==> src/rtl/bmu_iterative.sv <==
// bmu_iterative: multi-cycle CLZ/CTZ/CPOP/CLMUL/CLMULH/CLMULR unit with start/busy/done handshake
module bmu_iterative #(
  parameter int XLEN = 32,
  parameter int STEP = 4
) (
  input  logic            clk,
  input  logic            rst_n,
  input  logic            start,
  input  logic [4:0]      option,
  input  logic [XLEN-1:0] in_x,
  input  logic [XLEN-1:0] in_y,
  input  logic            flush,
  output logic            busy,
  output logic            done,
  output logic [XLEN-1:0] result
);
  localparam int NCYC = XLEN / STEP;
  localparam int CW   = $clog2(NCYC) + 1;
  localparam int NW   = $clog2(XLEN) + 1;
  localparam logic [4:0] OP_CLMUL = 5'd1, OP_CLMULH = 5'd2, OP_CLMULR = 5'd3;
  localparam logic [4:0] OP_CLZ = 5'd4, OP_CPOP = 5'd5;

  if (XLEN % STEP != 0) begin : g_bad_step
    $error("bmu_iterative: STEP must divide XLEN");
  end

  typedef enum logic [1:0] {IDLE, RUN, DONE} state_t;

  state_t              r_state;
  logic [4:0]          r_op;
  logic [CW-1:0]       r_cnt;
  logic [2*XLEN-1:0]   r_sh, r_acc, w_acc;
  logic [XLEN-1:0]     r_y, w_res;
  logic [NW-1:0]       r_num, w_num;
  logic                r_found, w_found, w_bit, w_ok, w_left;

  // CLZ and CLMUL walk the operand upward via left shifts; CTZ/CPOP walk it down
  always_comb begin
    w_num   = r_num;
    w_found = r_found;
    w_acc   = r_acc;
    w_bit   = 1'b0;
    for (int j = 0; j < STEP; j++) begin
      w_bit   = (r_op == OP_CLZ) ? r_sh[XLEN-1-j] : r_sh[j];
      w_found = w_found | w_bit;
      w_num   = w_num + NW'((r_op == OP_CPOP) ? w_bit : !w_found);
      w_acc   = r_y[j] ? (w_acc ^ (r_sh << j)) : w_acc;
    end
    w_res  = (r_op == OP_CLMUL)  ? w_acc[XLEN-1:0] :
             (r_op == OP_CLMULH) ? w_acc[2*XLEN-1:XLEN] :
             (r_op == OP_CLMULR) ? w_acc[2*XLEN-2:XLEN-1] : XLEN'(w_num);
    w_ok   = (option >= OP_CLMUL) && (option <= 5'd6);
    w_left = (r_op == OP_CLZ) || (r_op <= OP_CLMULR);
  end

  always_ff @(posedge clk or negedge rst_n) begin
    if (!rst_n) begin
      r_state <= IDLE;
      busy    <= 1'b0;
      done    <= 1'b0;
      result  <= '0;
      r_op    <= '0;
      r_cnt   <= '0;
      r_sh    <= '0;
      r_acc   <= '0;
      r_y     <= '0;
      r_num   <= '0;
      r_found <= 1'b0;
    end else if (flush) begin
      r_state <= IDLE;
      busy    <= 1'b0;
      done    <= 1'b0;
    end else if (r_state == RUN) begin
      r_cnt   <= r_cnt + 1'b1;
      r_num   <= w_num;
      r_found <= w_found;
      r_acc   <= w_acc;
      r_y     <= r_y >> STEP;
      r_sh    <= w_left ? (r_sh << STEP) : (r_sh >> STEP);
      if (r_cnt == CW'(NCYC - 1)) begin
        r_state <= DONE;
        busy    <= 1'b0;
        done    <= 1'b1;
        result  <= w_res;
      end
    end else if (start) begin
      r_op    <= option;
      r_cnt   <= '0;
      r_acc   <= '0;
      r_num   <= '0;
      r_found <= 1'b0;
      r_sh    <= {{XLEN{1'b0}}, in_x};
      r_y     <= in_y;
      r_state <= w_ok ? RUN : DONE;
      busy    <= w_ok;
      done    <= !w_ok;
      if (!w_ok) result <= in_x;
    end else begin
      r_state <= IDLE;
      done    <= 1'b0;
    end
  end
endmodule
==> config.mk <==
export PLATFORM = ihp-sg13g2
export DESIGN_NAME = bmu_iterative
export DESIGN_NICKNAME = d
export VERILOG_FILES = /design/src/rtl/bmu_iterative.sv
export SDC_FILE = /design/constraint.sdc
export NUM_CORES = 1
export LEC_CHECK = 0
export ABC_AREA = 0
export BUFFER_PORTS_ARGS = -buffer_cell sg13g2_buf_2
export CAP_MARGIN = 5
export CELL_PAD_IN_SITES_DETAIL_PLACEMENT = 0
export CELL_PAD_IN_SITES_GLOBAL_PLACEMENT = 2
export CORE_MARGIN = 20
export CORE_UTILIZATION = 43
export CTS_CLUSTER_DIAMETER = 50
export DETAILED_ROUTE_END_ITERATION = 8
export GPL_TIMING_DRIVEN = 0
export PLACE_DENSITY = 0.95
export SLEW_MARGIN = 30
export SYNTH_ARGS = -nofsm -noshare
export SYNTH_HDL_FRONTEND = slang
export SYNTH_SLANG_ARGS = --single-unit
export TNS_END_PERCENT = 20
==> constraint.sdc <==
create_clock -name clk -period 3.15 [get_ports clk]
set_input_delay 0.315 -clock clk [delete_from_list [all_inputs] [get_ports clk]]
set_output_delay 0.315 -clock clk [all_outputs]
set_load 0.02 [all_outputs]
==> ihp-sg13g2_excerpts/config.mk <==
# From ihp-sg13g2/config.mk (excerpt)
# The design's config.mk overrides what is set with ?=.
export DONT_USE_CELLS += \
sg13g2_lgcp_1 \
sg13g2_sighold \
sg13g2_slgcp_1 \
sg13g2_dfrbp_2
export CORE_MARGIN ?= 17.5
export PLACE_DENSITY ?= 0.65
export MIN_ROUTING_LAYER    ?= Metal2
export MAX_ROUTING_LAYER    ?= Metal5
==> ihp-sg13g2_excerpts/tech.lef <==
# From ihp-sg13g2/lef/sg13g2_tech.lef (excerpt)
LAYER Metal2
  TYPE ROUTING ;
  DIRECTION VERTICAL ;
  PITCH 0.48 ;
  WIDTH 0.20 ;
END Metal2
LAYER Metal3
  TYPE ROUTING ;
  DIRECTION HORIZONTAL ;
  PITCH 0.42 ;
  WIDTH 0.20 ;
END Metal3
LAYER Metal4
  TYPE ROUTING ;
  DIRECTION VERTICAL ;
  PITCH 0.48 ;
  WIDTH 0.20 ;
END Metal4
LAYER Metal5
  TYPE ROUTING ;
  DIRECTION HORIZONTAL ;
  PITCH 0.42 ;
  WIDTH 0.20 ;
END Metal5
# From ihp-sg13g2/lef/sg13g2_stdcell.lef (excerpt)
SITE CoreSite
  CLASS CORE ;
  SIZE 0.48 BY 3.78 ;
END CoreSite
==> ihp-sg13g2_excerpts/setRC.tcl <==
# From ihp-sg13g2/setRC.tcl (excerpt)
# Resistance in kohm and capacitance in pF, per um of wire. Final timing uses extracted values instead.
set_layer_rc -layer Metal2 -resistance 2.53519E-03 -capacitance 1.69121E-04
set_layer_rc -layer Metal3 -resistance 1.54329E-03 -capacitance 1.82832E-04
set_layer_rc -layer Metal4 -resistance 6.31424E-04 -capacitance 1.66454E-04
set_layer_rc -layer Metal5 -resistance 6.84051E-04 -capacitance 8.57431E-05
set_wire_rc -signal -resistance 2.07259E-03 -capacitance 1.73072E-04
set_wire_rc -clock -resistance 2.48603E-03 -capacitance 1.44812E-04
==> ihp-sg13g2_excerpts/cells.lib <==
/* Parts of the Liberty data used for synthesis and timing (excerpt, values as in the source). It
   holds, for a selection of cell families, the type with the most instances after synthesis of run
   1. Some cells of the worst setup path after synthesis of run 1 are included. Some of that path's
   arcs have their delay table, in full. Everything else is left out. */
/* ihp-sg13g2/lib/sg13g2_stdcell_typ_1p20V_25C.lib */
library (sg13g2_stdcell_typ_1p20V_25C) {
  delay_model : table_lookup;
  capacitive_load_unit (1,pf);
  leakage_power_unit : "1pW";
  time_unit : "1ns";
  voltage_unit : "1V";
  nom_temperature : 25;
  nom_voltage : 1.2;
  operating_conditions (sg13g2_stdcell_typ_1p20V_25C) {
    process : 1;
    temperature : 25;
    voltage : 1.2;
  }
  lu_table_template (TIMING_DELAY_7x7ds1) {
    variable_1 : input_net_transition;
    variable_2 : total_output_net_capacitance;
  }
  cell (sg13g2_a21oi_2) {
    area : 14.5152;
    pin (Y) {
      direction : "output";
      function : "!((A1*A2)+B1)";
      timing () {
        related_pin : "A1";
        timing_sense : negative_unate;
        timing_type : combinational;
        cell_fall (TIMING_DELAY_7x7ds1) {
          index_1 ("0.0186, 0.0966, 0.174, 0.3294, 0.6408, 1.263, 2.5074");
          index_2 ("0.001, 0.0468, 0.078, 0.1296, 0.216, 0.36, 0.6");
          values ( \
            "0.0360945, 0.133629, 0.197825, 0.303535, 0.480483, 0.774502, 1.26474", \
            "0.0637239, 0.17566, 0.240317, 0.346135, 0.522742, 0.817585, 1.30751", \
            "0.0806653, 0.212489, 0.280869, 0.38807, 0.564745, 0.85905, 1.34941", \
            "0.103948, 0.270867, 0.350547, 0.467041, 0.647822, 0.942339, 1.43191", \
            "0.136403, 0.357858, 0.45845, 0.598073, 0.801582, 1.10925, 1.60085", \
            "0.179835, 0.48178, 0.614215, 0.795996, 1.04603, 1.40259, 1.93011", \
            "0.237309, 0.647697, 0.831107, 1.07427, 1.40553, 1.85557, 2.48591" \
          );
        }
      }
    }
    pin (A1) {
      direction : "input";
      capacitance : 0.00581304;
    }
    pin (A2) {
      direction : "input";
      capacitance : 0.00608028;
    }
    pin (B1) {
      direction : "input";
      capacitance : 0.00564011;
    }
  }
  cell (sg13g2_buf_1) {
    area : 7.2576;
    cell_leakage_power : 110.317;
    pin (X) {
      direction : "output";
      function : "A";
    }
    pin (A) {
      direction : "input";
      capacitance : 0.00226339;
    }
  }
  cell (sg13g2_buf_4) {
    area : 14.5152;
    pin (X) {
      direction : "output";
      function : "A";
      timing () {
        related_pin : "A";
        timing_sense : positive_unate;
        timing_type : combinational;
        cell_rise (TIMING_DELAY_7x7ds1) {
          index_1 ("0.0186, 0.0966, 0.174, 0.3294, 0.6408, 1.263, 2.5074");
          index_2 ("0.001, 0.0936, 0.156, 0.2592, 0.432, 0.72, 1.2");
          values ( \
            "0.0708627, 0.146472, 0.190494, 0.262318, 0.382614, 0.582578, 0.915767", \
            "0.112562, 0.189354, 0.233147, 0.305124, 0.425221, 0.625319, 0.958699", \
            "0.142069, 0.221334, 0.264958, 0.336668, 0.456993, 0.657009, 0.989728", \
            "0.186016, 0.270647, 0.313167, 0.384914, 0.504516, 0.704125, 1.03711", \
            "0.250398, 0.343617, 0.387176, 0.458528, 0.576566, 0.774763, 1.10751", \
            "0.343592, 0.452729, 0.497676, 0.567669, 0.685707, 0.882699, 1.21466", \
            "0.476174, 0.609273, 0.659483, 0.731131, 0.84833, 1.04444, 1.3752" \
          );
        }
      }
    }
    pin (A) {
      direction : "input";
      capacitance : 0.00370215;
    }
  }
  cell (sg13g2_dfrbpq_1) {
    area : 48.9888;
    cell_leakage_power : 510.516;
    pin (Q) {
      direction : "output";
      function : "IQ";
    }
    pin (CLK) {
      direction : "input";
      capacitance : 0.00276968;
    }
    pin (D) {
      direction : "input";
      capacitance : 0.00141962;
    }
    pin (RESET_B) {
      direction : "input";
      capacitance : 0.00508666;
    }
    ff (IQ,IQN) {
      clear : "RESET_B'";
      clocked_on : "CLK";
      next_state : "D";
    }
  }
  cell (sg13g2_nand2_1) {
    area : 7.2576;
    cell_leakage_power : 81.2456;
    pin (Y) {
      direction : "output";
      function : "!(A*B)";
    }
    pin (A) {
      direction : "input";
      capacitance : 0.00288593;
    }
    pin (B) {
      direction : "input";
      capacitance : 0.00297812;
    }
  }
  cell (sg13g2_o21ai_1) {
    area : 9.072;
    cell_leakage_power : 126.64;
    pin (Y) {
      direction : "output";
      function : "!((A1+A2)*B1)";
    }
    pin (A1) {
      direction : "input";
      capacitance : 0.00337155;
    }
    pin (A2) {
      direction : "input";
      capacitance : 0.0033406;
    }
    pin (B1) {
      direction : "input";
      capacitance : 0.00320963;
    }
  }
  cell (sg13g2_xnor2_1) {
    area : 14.5152;
    cell_leakage_power : 194.767;
    pin (Y) {
      direction : "output";
      function : "!(A^B)";
    }
    pin (A) {
      direction : "input";
      capacitance : 0.00562179;
    }
    pin (B) {
      direction : "input";
      capacitance : 0.00508831;
    }
  }
}
# Word level (Yosys, flattened, before mapping)
# Cells that the tools add are included.
op_classes:
  n_eq_ne: 10
  magnitude_cmp: 3
  n_addsub: 5
  n_bitwise: 10
  reduce_logical: 13
  muxes: 45
ops:
  columns: ["op", "n"]
  rows:
  - ["two-way mux 64 bit", 9]
  - ["two-way mux 32 bit", 9]
  - ["XOR 64 bit", 4]
  - ["adder 6 x 1 -> 6 bit", 4]
  - ["two-way mux 1 bit", 18]
  - ["two-way mux 6 bit", 2]
  - ["== test 5 x 2 -> 1 bit, second input constant", 2]
  - ["== test 5 x 3 -> 1 bit, second input constant", 2]
  - ["two-way mux 2 bit", 5]
  - ["two-way mux 4 bit", 2]
  - ["== test 5 x 1 -> 1 bit, second input constant", 1]
  - ["greater-or-equal comparator 5 x 1 -> 1 bit, second input constant", 1]
  - ["<= comparator 5 x 2 -> 1 bit, second input constant", 1]
  - ["<= comparator 5 x 3 -> 1 bit, second input constant", 1]
  - ["zero test 1 bit", 5]
  - ["adder 4 x 1 -> 4 bit, second input constant", 1]
  - ["== test 4 x 3 -> 1 bit, second input constant", 1]
  - ["!= test 2 x 1 -> 1 bit, second input constant", 2]
  - ["bitwise OR 1 bit", 4]
  - ["AND reduction 2 bit", 2]
  - ["AND reduction 4 bit", 1]
  - ["!= test 3 x 2 -> 1 bit, second input constant", 1]
  - ["AND reduction 3 bit", 1]
  - ["nonzero test 3 bit", 1]
  - ["5 further kinds", 6]
word_totals:
  inputBits: 73
  out_inout_bits: 34
  ff_bits: 212
  elab_cells: 97

# Logic depth before layout (Yosys ltp)
# Gate-level depths: netlist of run 1.
depth:
  word_depth: 14
  ltp_mapped: 14
  mapped_depth_nobuf: 9

# Least setup slack after synthesis of run 1
# Ideal clock, no wire load.
synth_timing:
  path_kind: "register -> register"
  startpoint: "register r_op[3]"
  endpoint: "register result[5]"
  path_stages_with_launch: 14
  t_arrival_ps: 1770
  synth_period_minus_slack_ps: 1908
  setup_slack_ps: 1242
  setup_time_ps: 138
  required_time_ps: 3012
  path_cell_list: "dfrbpq_1 > or2_1 > buf_4 > nor2_2 > mux2_1 > or3_1 > buf_4 > a221oi_1 > a21oi_2 > buf_4 > o21ai_1 > buf_4 > mux2_1 > nor4_1"
synth_via:
  elab_chain_cells: 14
  elab_cells_between_ends: 30
  classes_between: "4 x add/sub; 5 x eq/ne; 13 x mux; 4 x bitwise; 4 x reduce/logical"
synth_lines:
  columns: ["element", "line", "rtl"]
  rows:
  - ["start, declared", "30", "logic [4:0] r_op;"]
  - ["start signal, assigned", "87", "r_op <= option;"]
  - ["== test 5 x 3 -> 1 bit", "44", "w_bit = (r_op == OP_CLZ) ? r_sh[XLEN-1-j] : r_sh[j];"]
  - ["two-way mux 1 bit", "44", null]
  - ["bitwise OR 1 bit", "45", "w_found = w_found | w_bit;"]
  - ["zero test 1 bit / bitwise OR 1 bit (equally long branches)", "46, 45", null]
  - ["two-way mux 1 bit, or another cell as far along", "46", "w_num = w_num + NW'((r_op == OP_CPOP) ? w_bit : !w_found);"]
  - ["adder 6 x 1 -> 6 bit, or another cell as far along (2 in series)", "46", null]
  - ["adder 6 x 1 -> 6 bit / two-way mux 1 bit (equally long branches)", "46", null]
  - ["adder 6 x 1 -> 6 bit", "46", null]
  - ["two-way mux 32 bit", "51", "(r_op == OP_CLMULR) ? w_acc[2*XLEN-2:XLEN-1] : XLEN'(w_num);"]
  - ["two-way mux 32 bit", "50", "(r_op == OP_CLMULH) ? w_acc[2*XLEN-1:XLEN] :"]
  - ["two-way mux 32 bit *", "49", "w_res = (r_op == OP_CLMUL) ? w_acc[XLEN-1:0] :"]
  - ["two-way mux 32 bit *", "80", "if (r_cnt == CW'(NCYC - 1)) begin"]
  - ["two-way mux 32 bit *", "73", "end else if (r_state == RUN) begin"]
  - ["end signal, assigned", "84", "result <= w_res;"]
  - ["end signal, assigned", "97", "if (!w_ok) result <= in_x;"]
  - ["end, declared", "15", "output logic [XLEN-1:0] result"]
# Mark *: on every way between the ends. The rest lies on a longest branch, timed or not. The select of a mux whose other input is x is not followed.
# A chain may end at the register's enable or synchronous reset.

# Final worst setup path of run 1
layout_timing:
  startpoint: "register r_state[0]"
  endpoint: "register r_num[4]"
layout_via:
  elab_chain_cells: 3
  elab_cells_between_ends: 4
  classes_between: "1 x eq/ne; 1 x mux; 2 x reduce/logical"
layout_lines:
  columns: ["element", "line", "rtl"]
  rows:
  - ["start, declared", "29", "state_t r_state;"]
  - ["start signal, assigned", "94", "r_state <= w_ok ? RUN : DONE;"]
  - ["== test 2 x 1 -> 1 bit *", "73", null]
  - ["nonzero test 2 bit (no source line)", null, null]
  - ["AND reduction 2 bit (no source line)", null, null]
  - ["end signal, assigned", "75", "r_num <= w_num;"]
  - ["end, declared", "34", "logic [NW-1:0] r_num, w_num;"]
# Mark *: on every way between the ends. The rest lies on a longest branch, timed or not.

# Cells and area after synthesis of run 1, for the excerpt's cell types
synth_cell_usage:
  columns: ["cell_type", "n", "total_area_um2"]
  rows:
  - ["nand2_1", 445, 3229.6]
  - ["dfrbpq_1", 211, 10336.6]
  - ["buf_1", 188, 1364.4]
  - ["o21ai_1", 177, 1605.7]
  - ["xnor2_1", 145, 2104.7]
  - ["buf_4", 9, 130.6]
  - ["a21oi_2", 2, 29.0]
  - ["other types (27)", 657, 7319.3]
  - ["total", 1834, 26120.1]

# Cell delays on the worst setup path before layout of run 1
# Ideal clock, no wire load.
synth_path_start:
  path_kind: "register -> register"
  launch_clk_at_ns: 0.0000
synth_arcs:
  columns: ["cell_type", "pins", "edges", "in_slew_ns", "load_pF", "cell_delay_ns", "t_out_ns"]
  rows:
  - ["dfrbpq_1", "CLK->Q", "rise->fall", 0.0000, 0.0141, 0.1774, 0.1774]
  - ["or2_1", "A->X", "fall->fall", 0.0521, 0.0036, 0.1127, 0.2901]
  - ["buf_4", "A->X", "fall->fall", 0.0301, 0.0146, 0.0774, 0.3676]
  - ["nor2_2", "A->Y", "fall->rise", 0.0267, 0.0163, 0.0881, 0.4556]
  - ["mux2_1", "S->X", "rise->fall", 0.0899, 0.0085, 0.1912, 0.6469]
  - ["or3_1", "B->X", "fall->fall", 0.0509, 0.0036, 0.1483, 0.7952]
  - ["buf_4", "A->X", "fall->fall", 0.0360, 0.0146, 0.0802, 0.8754]
  - ["a221oi_1", "B1->Y", "fall->rise", 0.0268, 0.0144, 0.2190, 1.0944]
  - ["a21oi_2", "A1->Y", "rise->fall", 0.2469, 0.0036, 0.0998, 1.1942]
  - ["buf_4", "A->X", "fall->fall", 0.0670, 0.0201, 0.0990, 1.2932]
  - ["o21ai_1", "A1->Y", "fall->rise", 0.0318, 0.0039, 0.0918, 1.3850]
  - ["buf_4", "A->X", "rise->rise", 0.0842, 0.0220, 0.1233, 1.5083]
  - ["mux2_1", "S->X", "rise->fall", 0.0415, 0.0030, 0.1542, 1.6624]
  - ["nor4_1", "C->Y", "fall->rise", 0.0353, 0.0014, 0.1077, 1.7701]
synth_capture:
  t_arrival_ns: 1.7701
  required_time_ns: 3.0119
  setup_slack_ns: 1.2418

==> out/results.tsv, run 1 <==
stage	metric	value	unit
status	status	completed	
grt	GRT Overall Usage	13.0	%
critical_path	WP data required	3.33	ns
timing	setup ws final	0.401	ns
hold_path	worst min path class	input pin to flop	
clock_tree	Post-CTS Hold Buffers	0	
routing	WL final	81.5	mm
critical_path	critical path launch point type	flop	
place	PortBufs	105	
critical_path	cells along the critical path	nor2b_1 > buf_1 > buf_1 > buf_1 > buf_1 > buf_1 > buf_1 > buf_1 > buf_1 > buf_1 > a21oi_1 > o21ai_1	
place	Place WS	0.439	ns
synth	Syn Inst Count	1834	
critical_path	Crit Path Category	flop to flop	
critical_path	Crit Path Max Fanout	8	
routing	count of antenna-violating nets left after detailed routing	0	
critical_path	Critical path buffers and inverters	9	
place	GP Congestion	0.517	
finish	nets@finish	2218	
floorplanning	Rows	64	
place	Placed Cells	2097	
timing	endpoints failing setup	0	
finish	share of layout cells above drive strength 1	9.07	%
timing	Fin Hold WS	0.186	ns
synth	Syn Std Cell Area	0.0261	mm2
routing	drt first pass iters	5	
timing	unrepaired setup endpoints after global routing	no	
timing	slew at the pin closest to its max-slew limit	0.400	ns
finish	Area Overhead vs Synth	17.1	%
flow_run	max cap viols	0	
synth	average size of a mapped cell	14.2	um2
timing	Final Max Tran Viols	0	
clock_tree	post-CTS setup buffer count	0	
grt	first-pass GRT wire length	117	mm
critical_path	cell mode on critical path	buf_1	
synth	Ys Warns	1	
clock_tree	Worst-Skew Late Latency	0.31	ns
grt	vias in the first global route	14200	
synth	flops & latches, synth	211	
clock_tree	CTS resizes	0	
clock_tree	clock tree buffer depth	3	
place	Post-DP HPWL	65.2	mm
grt	grt total ovfl	0	
routing	initial DRC count	1029	
timing	Slew headroom	84.1	%
clock_tree	CTS clk-pin slew, worst paths	0.02	ns
floorplanning	Initial Utilization	43.9	%
power	Pwr per Cell Area	295	mW/mm2
clock_tree	TritonCTS clock tree	done	
finish	Finished Layout Cells	2172	
floorplanning	n_taps	0	
clock_tree	CTS Buf Count	46	
clock_tree	CTS root buffer	buf_8	
power	maximum vdd drop	6.66	mV
finish	antenna diode count	0	
timing	Max Fclk	364	MHz
routing	Routed WL per cell	37.5	um
floorplanning	Die Y	286	um
hold_path	Min-Delay Startpoint	option[1]	
timing	period utilization	87.3	%
synth	register area share after synthesis	39.6	%
critical_path	CP Data Arrival Time	2.93	ns
clock_tree	H-tree depth	3	
critical_path	Setup crit start	r_state[0]	
grt	initial antenna violation count	0	
critical_path	CP max stage delay	0.32	ns
clock_tree	CTS sink count	211	
critical_path	r2r setup slk	0.40	ns
synth	Primary FF master, synth	dfrbpq_1	
routing	Remaining DRCs	0	
timing	final hold violation count	0	
timing	Final min period	2.75	ns
grt	largest net degree at the start of global routing	9	
place	placed cell areas	0.0282	mm2
critical_path	crit end category	flop	
critical_path	cell family contributing the most delay on the critical path	buffers and inverters	
floorplanning	Die Area	0.0821	mm2
timing	Clock Skew	0.00723	ns
floorplanning	I/O pin cnt	107	
finish	final instance area	0.0306	mm2
critical_path	FF-to-FF Start	r_state[0]	
floorplanning	Core Box Area	0.0596	mm2
routing	DR vias/cell	6.63	
synth	Cell variety after synth	34	
routing	vias after detailed routing	14400	
power	Leak Pwr	1980	nW
synth	Net Count, Synth	1907	
timing	post-route setup TNS	0	ns
timing	max-fanout violation count	0	
floorplanning	Die W	286	um
critical_path	slowest CP cell	buf_1	
## cell usage after synthesis, drive strengths merged (8+ instances only)
master,count,area (um2)
and2,60,544
xnor2,145,2100
nand2,445,3230
nor3,15,136
or2,9,81.6
xor2,108,1570
o21ai,177,1610
nor2,80,588
a22oi,49,532
buf,203,1560
nand2b,8,78.0
dfrbpq,211,10300
a221oi,28,406
inv,53,288
a21oi,105,963
mux2,79,1430
nand3,25,227
## where the power goes
group	internal, mW	switching [mW]	total, mW
clock	2.27	1.06	3.33
combinational	0.617	1.06	1.68
sequential	3.93	0.0730	4.00
total	6.81	2.20	9.01
## worst paths after layout
| path | cells past startpoint | end |
|---|---|---|
| max | 12 | r_num[4] |
| min | 3 | r_op[1] |
| max reg2reg | 12 | r_num[4] |
| min reg2reg | 2 | r_y[5] |
| max in group asynchronous | 6 | r_sh[40] |
| min in group asynchronous | 3 | r_sh[7] |
## layer usage
| layer | track usage [%] | wire (um) |
|---|---|---|
| Metal5 | 0.0971 | 286 |
| Metal3 | 21.6 | 37600 |
| Metal2 | 29.5 | 36000 |
| Metal4 | 1.62 | 7580 |
## flip-flops by register name, indices dropped and copies added (netlist names)
name and count:
r_acc 64, r_sh 64, r_y 32, result 32, r_num 6, r_op 5, r_cnt 4, busy 1
done 1, r_found 1, r_state 1
## worst reg2reg max path: stages (launching register included)
cell and delay, ns:
dfrbpq_1 0.18, nor2b_1 0.09, buf_1 0.14, buf_1 0.19, buf_1 0.29, buf_1 0.21
buf_1 0.25, buf_1 0.21, buf_1 0.32, buf_1 0.24, buf_1 0.27, a21oi_1 0.12
o21ai_1 0.10
## cells in the final DEF (no fill, tap or decap), drive strengths merged, types with 5 or more instances in the layout
| cell | count |
|---|---|
| inv | 73 |
| nor2 | 80 |
| or2 | 9 |
| a21oi | 105 |
| buf | 521 |
| nand2 | 445 |
| or3 | 5 |
| o21ai | 177 |
| a22oi | 49 |
| mux2 | 79 |
| nand2b | 8 |
| nor2b | 6 |
| and2 | 60 |
| nor4 | 6 |
| xnor2 | 145 |
| a221oi | 28 |
| dfrbpq | 211 |
| xor2 | 108 |
| nand3 | 25 |
| nor3 | 15 |
## cell families (layout without fill, tap and decap cells)
family | after synthesis | after routing | synth area share [%]
AND/OR/NAND/NOR | 672 | 672 | 20.2
AO/OA/AOI/OAI | 363 | 363 | 13.6
buffers and inverters | 256 | 594 | 7.09
XOR/XNOR | 253 | 253 | 14.1
flip-flops | 211 | 211 | 39.6
multiplexers | 79 | 79 | 5.49
## per-stage QoR
stage | total power [mW] | util [%]
floorplan | 5.03 | -
global placement | 5.56 | 45.4
detailed placement | 5.67 | 47.4
CTS | 8.96 | 51.4
global route | 9.24 | 51.4
finish | 9.01 | 51.4
## final cells by class
cell class                      instances  area [um2]
Fill cell                            3486       29000
Clock inverter                         20         160
Buffer                                203        1560
Inverter                               53         288
Multi-Input combinational cell       1367       13900
Sequential cell                       211       10300
Timing Repair Buffer                  263        2100
Clock buffer                           55        2210
(Power assumes the default switching activity.)
==> run 2, diff against run 1 <==
==> constraint.sdc (replaced) <==
create_clock -name clk -period 3.15 [get_ports clk]
set_input_delay 0.1575 -clock clk [delete_from_list [all_inputs] [get_ports clk]]
set_output_delay 0.1575 -clock clk [all_outputs]
set_load 0.02 [all_outputs]
==> out/results.tsv, run 2 (same netlist as run 1, synthesis figures left out) <==
stage	metric	value	unit	change
clock_tree	CTS Buf Count	46		unchanged
timing	Max Fclk	359	MHz	-1.2%
clock_tree	clock tree buffer depth	3		unchanged
critical_path	crit end category	flop		
routing	Routed WL per cell	37.6	um	about the same
status	status	completed		
critical_path	CP Data Arrival Time	2.96	ns	+0.03 ns
place	Post-DP HPWL	65.2	mm	unchanged
timing	Fin Hold WS	0.0299	ns	-0.156 ns
critical_path	Reg2Reg Capture Point	r_num[4]		
finish	most frequent cells in the layout	445 x nand2_1, 346 x buf_1, 211 x dfrbpq_1		
finish	Util after Layout	51.4	%	about the same
place	GP Congestion	0.517		unchanged
floorplanning	Initial Utilization	43.9	%	unchanged
hold_path	worst min path class	input pin to flop		
power	Pwr per Cell Area	295	mW/mm2	about the same
finish	antenna diode count	0		unchanged
critical_path	cells along the critical path	nor2b_1 > buf_1 > buf_1 > buf_1 > buf_1 > buf_1 > buf_1 > buf_1 > buf_1 > buf_1 > a21oi_1 > o21ai_1		
floorplanning	n_taps	0		unchanged
routing	drt first pass iters	5		unchanged
power	Leak Pwr	1980	nW	about the same
timing	endpoints failing setup	0		unchanged
grt	vias in the first global route	14200		unchanged
grt	initial antenna violation count	0		unchanged
critical_path	r2r setup slk	0.37	ns	-0.03 ns
hold_path	hold worst-path end	r_y[30]		
clock_tree	CTS root buffer	buf_8		
critical_path	FF-to-FF Start	r_state[0]		
clock_tree	CTS resizes	0		unchanged
flow_run	max cap viols	0		unchanged
critical_path	WP data required	3.33	ns	about the same
clock_tree	CTS clk-pin slew, worst paths	0.02	ns	about the same
critical_path	slowest CP cell	buf_1		
critical_path	Critical path buffers and inverters	9		unchanged
routing	vias after detailed routing	14300		-0.35%
timing	Final Max Tran Viols	0		unchanged
clock_tree	Worst-Skew Late Latency	0.31	ns	about the same
timing	unrepaired setup endpoints after global routing	no		
finish	nets@finish	2219		+0.045%
routing	initial DRC count	1047		+1.7%
clock_tree	H-tree depth	3		unchanged
critical_path	Crit Path Category	flop to flop		
finish	commonest non-fill, non-tap cell in the layout	nand2_1		
finish	biggest regs	r_acc: 64 flops, r_sh: 64 flops		
place	PortBufs	105		unchanged
grt	first-pass GRT wire length	117	mm	unchanged
hold_path	hold path depth	3		unchanged
critical_path	CP max stage delay	0.33	ns	about the same
grt	grt total ovfl	0		unchanged
floorplanning	I/O pin cnt	107		unchanged
timing	Clock Skew	0.00798	ns	+0.000755 ns
clock_tree	CTS sink count	211		unchanged
finish	share of layout cells above drive strength 1	9.07	%	about the same
critical_path	R2R depth	12		unchanged
timing	Slew headroom	83.7	%	-0.35 points
timing	period utilization	88.3	%	+1.0 points
grt	GRT Overall Usage	13.0	%	unchanged
routing	count of antenna-violating nets left after detailed routing	0		unchanged
grt	largest net degree at the start of global routing	9		unchanged
clock_tree	post-CTS setup buffer count	0		unchanged
critical_path	critical path launch point type	flop		
timing	max-fanout violation count	0		unchanged
floorplanning	Die Area	0.0821	mm2	unchanged
power	maximum vdd drop	6.64	mV	-0.28%
floorplanning	Rows	64		unchanged
finish	Area Overhead vs Synth	17.2	%	about the same
critical_path	cell family contributing the most delay on the critical path	buffers and inverters		
power	Final Total Pwr	9.02	mW	about the same
floorplanning	Core Box Area	0.0596	mm2	unchanged
timing	Final min period	2.78	ns	+0.0326 ns
routing	WL final	81.6	mm	+0.12%
timing	slew at the pin closest to its max-slew limit	0.409	ns	+0.00879 ns
critical_path	Crit Path Max Fanout	8		unchanged
routing	Remaining DRCs	0		unchanged
floorplanning	Die W	286	um	unchanged
floorplanning	Die Y	286	um	unchanged
routing	DR vias/cell	6.60		-0.40%
timing	final hold violation count	0		unchanged
hold_path	Min-Delay Startpoint	in_y[30]		
critical_path	cell mode on critical path	buf_1		
clock_tree	TritonCTS clock tree	done		
## run 2: worst register-to-register path, delay by kind of cell, from the launching register on
kind	cells	stage delay, ns
and+or+nand+nor	1	0.09
AOI/OAI and AO/OA	2	0.22
buffers and inverters	9	2.17
DFF	1	0.18
## run 2: how the worst max path moves through the flow
stage               start         end  slack, ns  cells after the start
2_1_floorplan     r_op[3]   result[5]       1.24                     13
3_3_place_gp        rst_n  result[22]      -0.06                      1
3_5_place_dp   r_state[0]   result[3]       0.44                     12
4_1_cts        r_state[0]   result[3]       0.43                     12
5_1_grt        r_state[0]   result[3]       0.23                     12
6_report       r_state[0]    r_num[4]       0.37                     12
## run 2: per-layer routing
metal | vias up | track usage [%] | wire length [um]
Metal1 | 6804 | - | -
Metal2 | 6760 | 29.5 | 36400
Metal3 | 748 | 21.6 | 37800
Metal4 | 27 | 1.62 | 7020
Metal5 | - | 0.0971 | 320
## run 2: power breakdown
group | switching (mW) | internal, mW
Sequential | 0.0735 | 3.93
Clock | 1.06 | 2.27
Combinational | 1.07 | 0.618
Total | 2.20 | 6.81
## run 2: timing repair
action                                 4_1_cts  5_1_grt
endpoints found under the hold margin        1        0
setup endpoints to repair                    0        0
hold buffers                                 1        0
## run 2: cell type report
class                   count  area, um2
flip-flops and latches    211      10300
inverters                  53        288
clock inverters            20        160
clock buffers              55       2210
repair buffers            264       2120
multi-input cells        1367      13900
fillers                  3484      29000
plain buffers             203       1560
## run 2: metrics by stage
step	cells	area (um2)	worst slack (ns)	setup TNS, ns
floorplan	1834	26100	1.24	0
global placement	1939	27100	-0.0605	-3.24
detailed placement	2097	28200	0.439	0
CTS	2173	30600	0.428	0
global route	2173	30600	0.232	0
finish	2173	30600	0.368	0
